[src/rtl/mul_2203_seq.sv]
// rtl/mul_2203_seq.sv - 12x12 shift-add multiplier feeding the mod-2203 Barrett reducer
// Optional feature macro: OPERAND_CHECK_EN (adds err port and operand >= Q correction)
module mul_2203_seq #(
  parameter int OPW = 12,
  parameter int PW  = 23
) (
  input  logic           clk,
  input  logic           rst,
  input  logic           in_valid,
  output logic           in_ready,
  input  logic [OPW-1:0] in_a,
  input  logic [OPW-1:0] in_b,
  output logic           out_valid,
  input  logic           out_ready,
  output logic [PW-1:0]  out_prod
`ifdef OPERAND_CHECK_EN
  ,
  output logic           err
`endif
);

  localparam int CW = $clog2(OPW + 1);

  typedef enum logic [1:0] {
    S_IDLE = 2'd0,
    S_BUSY = 2'd1,
    S_DONE = 2'd2
  } state_t;

  state_t          state_q, state_d;
  logic [CW-1:0]   cnt_q,   cnt_d;
  logic [PW-1:0]   acc_q,   acc_d;
  logic [PW-1:0]   a_q,     a_d;
  logic [OPW-1:0]  b_q,     b_d;
  logic [PW-1:0]   prod_q,  prod_d;

  logic [OPW-1:0]  a_fix;
  logic [OPW-1:0]  b_fix;
  logic [PW-1:0]   acc_sum;

`ifdef OPERAND_CHECK_EN
  localparam int Q = 2203;
  localparam logic [OPW-1:0] QV = OPW'(Q);

  logic err_q, err_d;
  logic a_bad, b_bad;

  // Fold out-of-range operands back below Q; one subtraction suffices as 2^OPW-1 < 2Q.
  always_comb begin
    a_bad = (in_a >= QV);
    b_bad = (in_b >= QV);
    a_fix = a_bad ? (in_a - QV) : in_a;
    b_fix = b_bad ? (in_b - QV) : in_b;
  end

  assign err = err_q;
`else
  // Operands are latched exactly as presented.
  always_comb begin
    a_fix = in_a;
    b_fix = in_b;
  end
`endif

  // Partial-product accumulate for the current multiplier bit.
  always_comb begin
    acc_sum = b_q[0] ? (acc_q + a_q) : acc_q;
  end

  // State and datapath registers; reset discards any in-flight operation.
  always_ff @(posedge clk) begin
    if (rst) begin
      state_q <= S_IDLE;
      cnt_q   <= '0;
      acc_q   <= '0;
      a_q     <= '0;
      b_q     <= '0;
      prod_q  <= '0;
`ifdef OPERAND_CHECK_EN
      err_q   <= 1'b0;
`endif
    end else begin
      state_q <= state_d;
      cnt_q   <= cnt_d;
      acc_q   <= acc_d;
      a_q     <= a_d;
      b_q     <= b_d;
      prod_q  <= prod_d;
`ifdef OPERAND_CHECK_EN
      err_q   <= err_d;
`endif
    end
  end

  // Next-state and handshake decode; handshake outputs depend on state only.
  always_comb begin
    state_d   = state_q;
    cnt_d     = cnt_q;
    acc_d     = acc_q;
    a_d       = a_q;
    b_d       = b_q;
    prod_d    = prod_q;
    in_ready  = 1'b0;
    out_valid = 1'b0;
`ifdef OPERAND_CHECK_EN
    err_d     = err_q;
`endif
    case (state_q)
      S_IDLE: begin
        in_ready = 1'b1;
        if (in_valid) begin
          a_d     = {{(PW-OPW){1'b0}}, a_fix};
          b_d     = b_fix;
          acc_d   = '0;
          cnt_d   = '0;
          state_d = S_BUSY;
`ifdef OPERAND_CHECK_EN
          err_d   = a_bad | b_bad;
`endif
        end
      end
      S_BUSY: begin
        acc_d = acc_sum;
        a_d   = a_q << 1;
        b_d   = b_q >> 1;
        cnt_d = cnt_q + CW'(1);
        if (cnt_q == CW'(OPW - 1)) begin
          prod_d  = acc_sum;
          state_d = S_DONE;
        end
      end
      S_DONE: begin
        out_valid = 1'b1;
        if (out_ready) begin
          state_d = S_IDLE;
        end
      end
      default: begin
        state_d = S_IDLE;
      end
    endcase
  end

  assign out_prod = prod_q;

endmodule

[config.mk]
export PLATFORM = asap7
export DESIGN_NAME = mul_2203_seq
export DESIGN_NICKNAME = d
export VERILOG_FILES = /design/src/rtl/mul_2203_seq.sv
export SDC_FILE = /design/constraint.sdc
export NUM_CORES = 1
export LEC_CHECK = 0
export ABC_AREA = 1
export BUFFER_PORTS_ARGS = -buffer_cell BUFx2_ASAP7_75t_R
export CORE_MARGIN = 1
export CORE_UTILIZATION = 45
export CORNER = TC
export CTS_CLUSTER_DIAMETER = 8
export DETAILED_ROUTE_END_ITERATION = 12
export PLACE_DENSITY = 0.68
export REMOVE_ABC_BUFFERS = 1
export SYNTH_ARGS = -nofsm -noshare
export SYNTH_HDL_FRONTEND = slang
export SYNTH_SLANG_ARGS = --single-unit
[constraint.sdc]
# times in ps, capacitances in fF
create_clock -name clk -period 420 [get_ports clk]
set_input_delay 84 -clock clk [delete_from_list [all_inputs] [get_ports clk]]
set_output_delay 84 -clock clk [all_outputs]
set_load 5 [all_outputs]
==> metrics, run 1 <==
Hold-fix buffers, CTS 0; Die Area 269 µm²; CP max FO 4; WL final 1.79 mm; Post-Route Skew 5.23 ps; Iter 0 DRT Violations 126; Slew Limit Fails 0; Synth Warn # 1; ys flop type DFFHQNx1; Fmax 2800 MHz; Worst-Skew Late Latency 67 ps; Crit. End Element flop; leakage power 92.4 nW; Detail Route M3 WL 863 µm; storage element area 25.4 µm²; grt ovf 0; Mapped Cells 803; Longest Clk Path Bufs 2; vias 6456; asr flop ratio synth 0%; post-DP HPWL 1.30 mm; worst path arrival time 408 ps; Via density slightly below 7; DP Cell Count just over 900; nets 864; first-pass GRT wire length 2.89 mm; Post-CTS Resized 0; cell taking the most area after synthesis DFFHQNx1; Max H-tree Level 3; gpl congestion 0.602; Worst-path clk slew 29 ps; root buffer cell BUFx4; number of global-route vias before repair 5998; die span in y 16.4 µm; Syn Area/Cell between 0.1 and 0.15 µm²; largest net degree at the start of global routing 58; min cycle time layout 357 ps; fill cell count ~1100; Synth Cell Area 93.4 µm²; VDD IR-drop max about 0.0031 V; count leader, synth NOR2x1; WL/cell ~1.9 µm; final clock period utilization by the worst path 85.0%; RSZ-0062 raised after global routing false; Synth top cells by count NOR2x1, INVx1, DFFHQNx1; Synth top area share 27.2%; clock sink total 87; GRT Total Usage 8.42%; WS Path Type reg -> reg; Final Instance Count excl. Fillers 946; largest cells by area after synthesis DFFHQNx1, NOR2x1, AOI21x1, NAND2x1, OAI21x1; Hold Vio Cnt, Final 0; critical path startpoint category flop; post-CTS setup buffer count 0; Buffers on Ports 52; crit-path cells INVx1, FAx1, INVx1, NAND2x1, AOI21x1, NAND2x2, AO21x1, AO21x1, AOI21x1, OAI21x1, AOI21x1; io pins 53; M4 wire length 123 µm; area of the multi-input gates 59.4 µm²; drt first pass iters 4; worst stage delay on the critical path 72 ps; worst hold path class in -> reg; unique cell type count in the Yosys netlist 35; crit path max-delay cell type DFFHQNx1; post-synthesis sequential area ratio 27.2%; CORE AREA 206 µm²; max-cap violations 0; area grow syn2layout 6.73%; cts bufs inserted 9; M2 WL approximately 760 µm; Max-slew headroom between 30% and 40%; floorplan die width ~16 µm; cell row count 53; P per Cell Area between 5000 and 6000 nW/µm²; cell mode on critical path AOI21x1; share of cells above drive strength 1 29.8%; post-route cell area 99.7 µm²; outcome finished, final reports clean; Slew @ Worst Pin 196 ps; Seq cells post-synth 87; CTS tree done; setup TNS 0 ps; Residual DRC 0; Placed Area 97.8 µm²; starting density of the core 45.4%; Setup violations, final 0; data required time of the worst path between 400 and 500 ps; Inserted Diodes 0; Post-DRT Antenna Nets 0
==> state kept, by name, indices dropped and copies added (netlist names) <==
register,count
b_q,12
acc_q,23
cnt_q,4
a_q,23
state_q,2
out_prod,23
==> cell families after synthesis <==
group | count (synthesis) | share of synthesized area (%)
compound gates | 261 | 30.1
xor+xnor | 47 | 8.16
fa+ha+maj | 7 | 1.06
buf+inv | 154 | 9.26
flops | 87 | 27.2
simple gates | 247 | 24.2
==> final timing paths <==
check,slack (ps),end,depth (start not counted),from
setup reg to reg,63,acc_q[16],11,a_q[1]
hold reg to reg,65,out_prod[13],2,out_prod[13]
hold / removal,54,b_q[11],3,in_b[11]
setup / recovery,63,acc_q[16],11,a_q[1]
==> through the flow <==
stage	hold WS (ps)	worst slack, ps	util (%)	power, W
2_1_floorplan	64.3	-57.5	-	0.000347
3_3_place_gp	66.2	73.1	47.6	0.000366
3_5_place_dp	66.1	68.7	47.6	0.000366
4_1_cts	52.0	64.3	48.5	0.000521
5_1_grt	49.3	44.0	48.5	0.000533
6_report	53.7	63.0	48.5	0.000519
==> layout make-up <==
| class | count | share of cell area [%] |
|---|---|---|
| flip-flops and latches | 87 | 25.4 |
| clock buffers | 12 | 1.59 |
| inverters | 110 | 4.93 |
| clock inverters | 4 | 0.293 |
| repair buffers | 65 | 5.06 |
| well taps | 106 | 3.10 |
| multi-input cells | 562 | 59.6 |
==> power by group <==
group          total (W)  internal, W  switching (W)
combinational  0.0000921    0.0000403      0.0000517
sequential      0.000263     0.000253      0.0000101
clock           0.000163    0.0000748      0.0000885
total           0.000519     0.000368       0.000150
==> worst max-delay path: cells and delay by family, from the launching register on <==
kind,cells,cell delay (ps)
AOI/OAI and AO/OA,6,137
DFF,1,72
buffers and inverters,2,65
and+or+nand+nor,2,37
adders and majority gates,1,28
==> metal layers <==
layer	share of wire [%]	GRT usage [%]
M7	0	0
M6	0	0
M5	2.4	2.04
M4	6.9	2.26
M3	48	16.8
M2	42	19.9
==> placed cells by master, fill, tap and decap left out, drive strengths merged <==
cell	netlist	final
OA211	13	13
OAI22	2	2
NAND3	6	6
AND3	16	16
AO21	58	58
AO32	14	14
MAJ	6	6
FA	1	1
AND2	30	30
NOR2	117	117
OR2	10	10
XOR2	29	29
OR3	1	1
INV	110	114
NAND2	67	67
AOI21	74	74
AOI22	1	1
XNOR2	18	18
OA22	1	1
BUF	44	77
OAI21	46	46
DFFHQN	87	87
OA21	52	52
(Power assumes the default switching activity.)
==> run 2: changes to the inputs <==
--- a/config.mk
+++ b/config.mk
@@ -7,12 +7,12 @@
 export LEC_CHECK = 0
 export ABC_AREA = 1
 export BUFFER_PORTS_ARGS = -buffer_cell BUFx2_ASAP7_75t_R
+export CORE_ASPECT_RATIO = 0.9
 export CORE_MARGIN = 1
 export CORE_UTILIZATION = 45
 export CORNER = TC
 export CTS_CLUSTER_DIAMETER = 8
 export DETAILED_ROUTE_END_ITERATION = 12
-export PLACE_DENSITY = 0.68
 export REMOVE_ABC_BUFFERS = 1
 export SYNTH_ARGS = -nofsm -noshare
 export SYNTH_HDL_FRONTEND = slang
==> metrics, run 2 (same netlist as run 1, synthesis figures left out) <==
drt first pass iters 4 (unchanged); Slew @ Worst Pin 214 ps (was 196 ps); Max-slew headroom 33.2% (was 38.9%); Placed Area 97.6 µm² (was 97.8 µm²); leakage power 93.4 nW (was 92.4 nW); first-pass GRT wire length 3.14 mm (was 2.89 mm); Die Area 269 µm² (about the same); most common cell after layout, fill and taps aside NOR2x1 (unchanged); Crit. End Element flop (unchanged); M2 Use GR 21.3% (was 19.9%); Setup violations, final 0 (unchanged); area grow syn2layout 7.29% (was 6.73%); fill cell count 1128 (was 1143); worst hold path class in -> reg (unchanged); floorplan die width 17.2 µm (was 16.4 µm); CORE AREA 204 µm² (was 206 µm²); M3 Usage GRT 18.4% (was 16.8%); share of cells above drive strength 1 29.8% (unchanged); VDD IR-drop max 0.00225 V (was 0.00307 V); GRT Total Usage 9.03% (was 8.42%); GR Layer Usage M4 2.10% (was 2.26%); WS Path Type reg -> reg (unchanged); nets 864 (unchanged); Longest Clk Path Bufs 2 (unchanged); CTS tree done (unchanged); post-route cell area 100 µm² (was 99.7 µm²); layer with the highest usage M2 (unchanged); WL final 1.94 mm (was 1.79 mm); Fmax 2770 MHz (was 2800 MHz); max-cap violations 0 (unchanged); Hold Vio Cnt, Final 0 (unchanged); io pins 53 (unchanged); Via density 7.01 (was 6.82); Post-DRT Antenna Nets 0 (unchanged); hold slack 53.8 ps (was 53.7 ps); RSZ-0062 raised after global routing false (unchanged); critical path startpoint category flop (unchanged); Hold-fix buffers, CTS 0 (unchanged); cts bufs inserted 9 (unchanged); Worst-path clk slew 27 ps (was 29 ps); min cycle time layout 361 ps (was 357 ps); final clock period utilization by the worst path 86.1% (was 85.0%); Post-Route Skew 5.44 ps (was 5.23 ps); Slew Limit Fails 0 (unchanged); Iter 0 DRT Violations 76 (was 126); CP max FO 4 (unchanged); Max H-tree Level 3 (unchanged); worst path arrival time 415 ps (was 408 ps); most frequent cells in the layout NOR2x1, INVx1, DFFHQNx1 (unchanged); Post-CTS Resized 0 (unchanged); vias 6594 (was 6456); root buffer cell BUFx4 (unchanged); Residual DRC 0 (unchanged); die span in y 15.7 µm (was 16.4 µm); WL/cell 2.06 µm (was 1.89 µm); number of global-route vias before repair 6356 (was 5998); outcome finished, final reports clean (unchanged); Buffers on Ports 52 (unchanged); gpl congestion 0.570 (was 0.602); post-DP HPWL 1.43 mm (was 1.30 mm); cell row count 50 (was 53); post-CTS setup buffer count 0 (unchanged); largest net degree at the start of global routing 44 (was 58); clock sink total 87 (unchanged); Worst-Skew Late Latency 69 ps (was 67 ps); data required time of the worst path 474 ps (was 471 ps); starting density of the core 45.8% (was 45.4%); grt ovf 0 (unchanged); Inserted Diodes 0 (unchanged); P per Cell Area 5530 nW/µm² (was 5200 nW/µm²)
==> run 2: cell count changes in the layout (fill, tap and decap cells not counted), sizes merged <==
cell / delta
BUF: +1
INV: -2
CKINVDC: +1
==> run 2: worst max-delay path: stages (launching register included) <==
cell and delay (ps):
DFFHQNx1 73, INVx1 34, FAx1 32, INVx1 29, NAND2x1 28, AOI21x1 26, AOI21x1 24, OAI21x1 21
AOI21x1 18, NAND2x1 12, AOI21x1 18, NOR2x1 16, AOI21x1 14
==> run 2: worst paths after layout <==
path,end,slack (ps),start,depth (start not counted)
worst max-delay path,out_prod[22],59,a_q[1],12
worst max register to register,out_prod[22],59,a_q[1],12
worst min register to register,out_prod[21],66,out_prod[21],2
worst min-delay path,a_q[0],54,in_a[0],3
==> run 2: final cells by class <==
cell class	instances	area [µm²]	share of cell area, %
clock buffers	13	2.07	2.07
clock inverters	3	0.510	0.509
inverters	110	4.91	4.90
multi-input cells	562	59.4	59.3
flip-flops and latches	87	25.4	25.3
well taps	100	2.92	2.91
repair buffers	65	5.04	5.03
==> run 2: per-layer routing <==
metal | wire, µm | part of all wire, %
M4 | 132 | 6.8
M7 | 0 | 0
M6 | 0 | 0
M3 | 947 | 49
M2 | 825 | 43
M5 | 33 | 1.7
==> run 2: power by group <==
part	total, W	leakage, nW	internal [W]	switching [W]
clock network	0.000199	3.25	0.000103	0.0000959
registers	0.000263	19.2	0.000253	0.0000102
logic	0.0000923	70.9	0.0000399	0.0000523
total	0.000554	93.4	0.000396	0.000158
==> run 2: stage by stage <==
step | instances | setup TNS (ps) | power (W) | utilization [%] | setup WS [ps]
finish | 940 | 0 | 0.000554 | 49.1 | 58.5
global route | 940 | 0 | 0.000567 | 49.1 | 36.8
CTS | 940 | 0 | 0.000556 | 49.1 | 58.9
detailed placement | 924 | 0 | 0.000366 | 47.8 | 61.6
global placement | 924 | 0 | 0.000366 | 47.8 | 68.4
floorplan | 759 | -1678 | 0.000347 | - | -57.5
==> run 3: changes to the inputs <==
--- a/config.mk
+++ b/config.mk
@@ -5,14 +5,13 @@
 export SDC_FILE = /design/constraint.sdc
 export NUM_CORES = 1
 export LEC_CHECK = 0
-export ABC_AREA = 1
 export BUFFER_PORTS_ARGS = -buffer_cell BUFx2_ASAP7_75t_R
-export CORE_ASPECT_RATIO = 0.9
 export CORE_MARGIN = 1
 export CORE_UTILIZATION = 45
 export CORNER = TC
 export CTS_CLUSTER_DIAMETER = 8
 export DETAILED_ROUTE_END_ITERATION = 12
+export RECOVER_POWER = 100
 export REMOVE_ABC_BUFFERS = 1
 export SYNTH_ARGS = -nofsm -noshare
 export SYNTH_HDL_FRONTEND = slang
==> metrics, run 3 <==
RSZ-0062 raised after global routing false (unchanged); floorplan die width 16.0 µm (was 17.2 µm); Seq cells post-synth 87 (unchanged); M4 wire length 111 µm (was 132 µm); Mapped Cells 685 (was 803); Syn Area/Cell 0.128 µm² (was 0.116 µm²); Synth top area share 28.9% (was 27.2%); Post-Route Skew 5.39 ps (was 5.44 ps); max-cap violations 0 (unchanged); Slew Limit Fails 0 (unchanged); area grow syn2layout 6.59% (was 7.29%); most frequent cells in the layout DFFHQNx1, BUFx2, INVx1 (was NOR2x1, INVx1, DFFHQNx1); cell family with most CP delay compound AO/OA/AOI/OAI gates (unchanged); cell taking the most area after synthesis DFFHQNx1 (unchanged); Synth Warn # 1 (unchanged); Die Area 255 µm² (was 269 µm²); most common cell after layout, fill and taps aside DFFHQNx1 (was NOR2x1); WL/cell 2.15 µm (was 2.06 µm); crit-path cells INVx1, FAx1, MAJx2, OA211x2, OR4x2, AOI211x1, BUFx3, OR3x1, AO21x1, XNOR2x2, AO32x1 (was INVx1, FAx1, INVx1, NAND2x1, AOI21x1, AOI21x1, OAI21x1, AOI21x1, NAND2x1, AOI21x1, NOR2x1, AOI21x1); compound-gate portion of the synthesized area 28.3% (was 30.1%); CP max FO 4 (unchanged); setup ws final 11.8 ps (was 58.5 ps); pre-CTS setup slack 16.5 ps (was 61.6 ps); DP Cell Count 799 (was 924); Post-DRT Antenna Nets 0 (unchanged); largest family of logic cells by synthesized area compound AO/OA/AOI/OAI gates (unchanged); first-pass GRT wire length 2.81 mm (was 3.14 mm); crit path max-delay cell type DFFHQNx1 (unchanged); cell row count 51 (was 50); Setup violations, final 0 (unchanged); die span in y 16.0 µm (was 15.7 µm); count leader, synth DFFHQNx1 (was NOR2x1); final clock period utilization by the worst path 97.2% (was 86.1%); Residual DRC 0 (unchanged); post-synthesis sequential area ratio 28.9% (was 27.2%); drt first pass iters 4 (unchanged); Simple-Gate Fraction of Synth Area 24.3% (was 24.2%); ys flop type DFFHQNx1 (unchanged); Inserted Diodes 0 (unchanged); Max-slew headroom 40.3% (was 33.2%); Synth top cells by count DFFHQNx1, INVx1, AND2x2 (was NOR2x1, INVx1, DFFHQNx1); Crit. End Element flop (unchanged); Iter 0 DRT Violations 144 (was 76); grt ovf 0 (unchanged); post-synthesis adder-cell area fraction 3.12% (was 1.06%); Final Instance Count excl. Fillers 817 (was 940); gpl congestion 0.554 (was 0.570); share of cells above drive strength 1 40.6% (was 29.8%); Max H-tree Level 3 (unchanged); cts bufs inserted 9 (unchanged); Worst-Skew Late Latency 68 ps (was 69 ps); WL final 1.76 mm (was 1.94 mm); Longest Clk Path Bufs 2 (unchanged); Synth Cell Area 87.8 µm² (was 93.4 µm²); fill cell count 998 (was 1128); hold slack 39.4 ps (was 53.8 ps); io pins 53 (unchanged); largest cells by area after synthesis DFFHQNx1, OA211x2, AND2x2, AOI211x1, NAND2x1 (was DFFHQNx1, NOR2x1, AOI21x1, NAND2x1, OAI21x1); data required time of the worst path 485 ps (was 474 ps); P per Cell Area 5560 nW/µm² (was 5530 nW/µm²); WS Path Type reg -> reg (unchanged); worst path arrival time 473 ps (was 415 ps); critical path startpoint category flop (unchanged); clock sink total 87 (unchanged); nets 739 (was 864); worst hold path class in -> reg (unchanged); number of global-route vias before repair 5751 (was 6356); XOR/XNOR Fraction of Synth Area 6.77% (was 8.16%); min cycle time layout 408 ps (was 361 ps); CTS tree done (unchanged); leakage power 86.5 nW (was 93.4 nW); Worst-path clk slew 31 ps (was 27 ps); largest net degree at the start of global routing 53 (was 44); outcome finished, final reports clean (unchanged); CORE AREA 192 µm² (was 204 µm²); GRT Total Usage 8.30% (was 9.03%); Via density 7.51 (was 7.01); setup TNS 0 ps (unchanged); Slew @ Worst Pin 191 ps (was 214 ps); M2 WL 751 µm (was 825 µm); Buffers on Ports 52 (unchanged); worst stage delay on the critical path 64 ps (was 73 ps); Hold Vio Cnt, Final 0 (unchanged); Worst Path Buf+Inv 2 (unchanged); VDD IR-drop max 0.00220 V (was 0.00225 V); vias 6136 (was 6594); asr flop ratio synth 0% (unchanged); starting density of the core 45.8% (about the same); Detail Route M3 WL 863 µm (was 947 µm); root buffer cell BUFx4 (unchanged); Fmax 2450 MHz (was 2770 MHz); unique cell type count in the Yosys netlist 43 (was 35); post-DP HPWL 1.24 mm (was 1.43 mm)
[run 3: cell types whose count changed after synthesis, moves of 18 or more]
cell      change
AND3x1       +18
OAI21x1      -26
AOI211x1     +26
AND2x2       +22
AOI21x1      -67
INVx1        -54
OA211x2      +27
OA21x2       -29
NOR2x1       -72
AO21x1       -39
[run 3: cell families (layout without fill, tap and decap cells)]
group,count (synthesis),count (layout)
DFF,87,87
AOI/OAI and AO/OA,193,193
adders and majority gates,20,20
and+or+nand+nor,236,236
xor gates and xnor gates,37,37
buffers and inverters,112,142
[run 3: repair_timing]
| item | CTS | global route |
|---|---|---|
| setup buffers | 0 | 2 |
| gates resized for setup | 0 | 0 |
| hold buffers | 0 | 0 |
| setup endpoints to repair | 0 | 2 |
[run 3: area by class of cell]
type	instances	area, µm²	area share, %
clock buffer	10	1.36	1.45
timing repair buffer	72	5.57	5.95
sequential	87	25.4	27.1
multi-input combinational	486	54.9	58.6
inverter	54	2.36	2.52
tap	102	2.97	3.18
clock inverter	6	1.12	1.20
[run 3: worst paths after layout]
path                   from          to  slack, ps  cells past startpoint
hold reg to reg      b_q[9]      b_q[9]         57                      1
setup / recovery   acc_q[1]   acc_q[14]         12                     11
hold / removal    out_ready  state_q[1]         39                      3
setup reg to reg   acc_q[1]   acc_q[14]         12                     11
[run 3: power by group]
| group | switching, W | internal, W | leakage [nW] | total, W |
|---|---|---|---|---|
| Sequential | 0.0000101 | 0.000253 | 19.2 | 0.000263 |
| Clock | 0.000103 | 0.0000731 | 2.70 | 0.000176 |
| Combinational | 0.0000469 | 0.0000347 | 64.5 | 0.0000816 |
[run 3: worst min-delay path, cell delays in order]
cell and delay [ps]:
BUFx2 14, OR3x1 16, AOI21x1 9
[run 3: stage by stage]
step,cell area (µm²),utilization [%],total power (W)
floorplan,82.6,-,0.000333
global placement,91.1,47.5,0.000355
detailed placement,91.1,47.5,0.000356
CTS,93.6,48.8,0.000525
global route,93.6,48.8,0.000535
finish,93.6,48.8,0.000521
[run 3: layer usage]
| metal | vias to the layer above | GRT usage (%) | share of wire [%] |
|---|---|---|---|
| M1 | 2458 | - | - |
| M2 | 3419 | 19.4 | 43 |
| M3 | 231 | 16.7 | 49 |
| M4 | 28 | 2.57 | 6.3 |
| M5 | 0 | 1.51 | 1.6 |
| M6 | 0 | 0 | 0 |
| M7 | - | 0 | 0 |
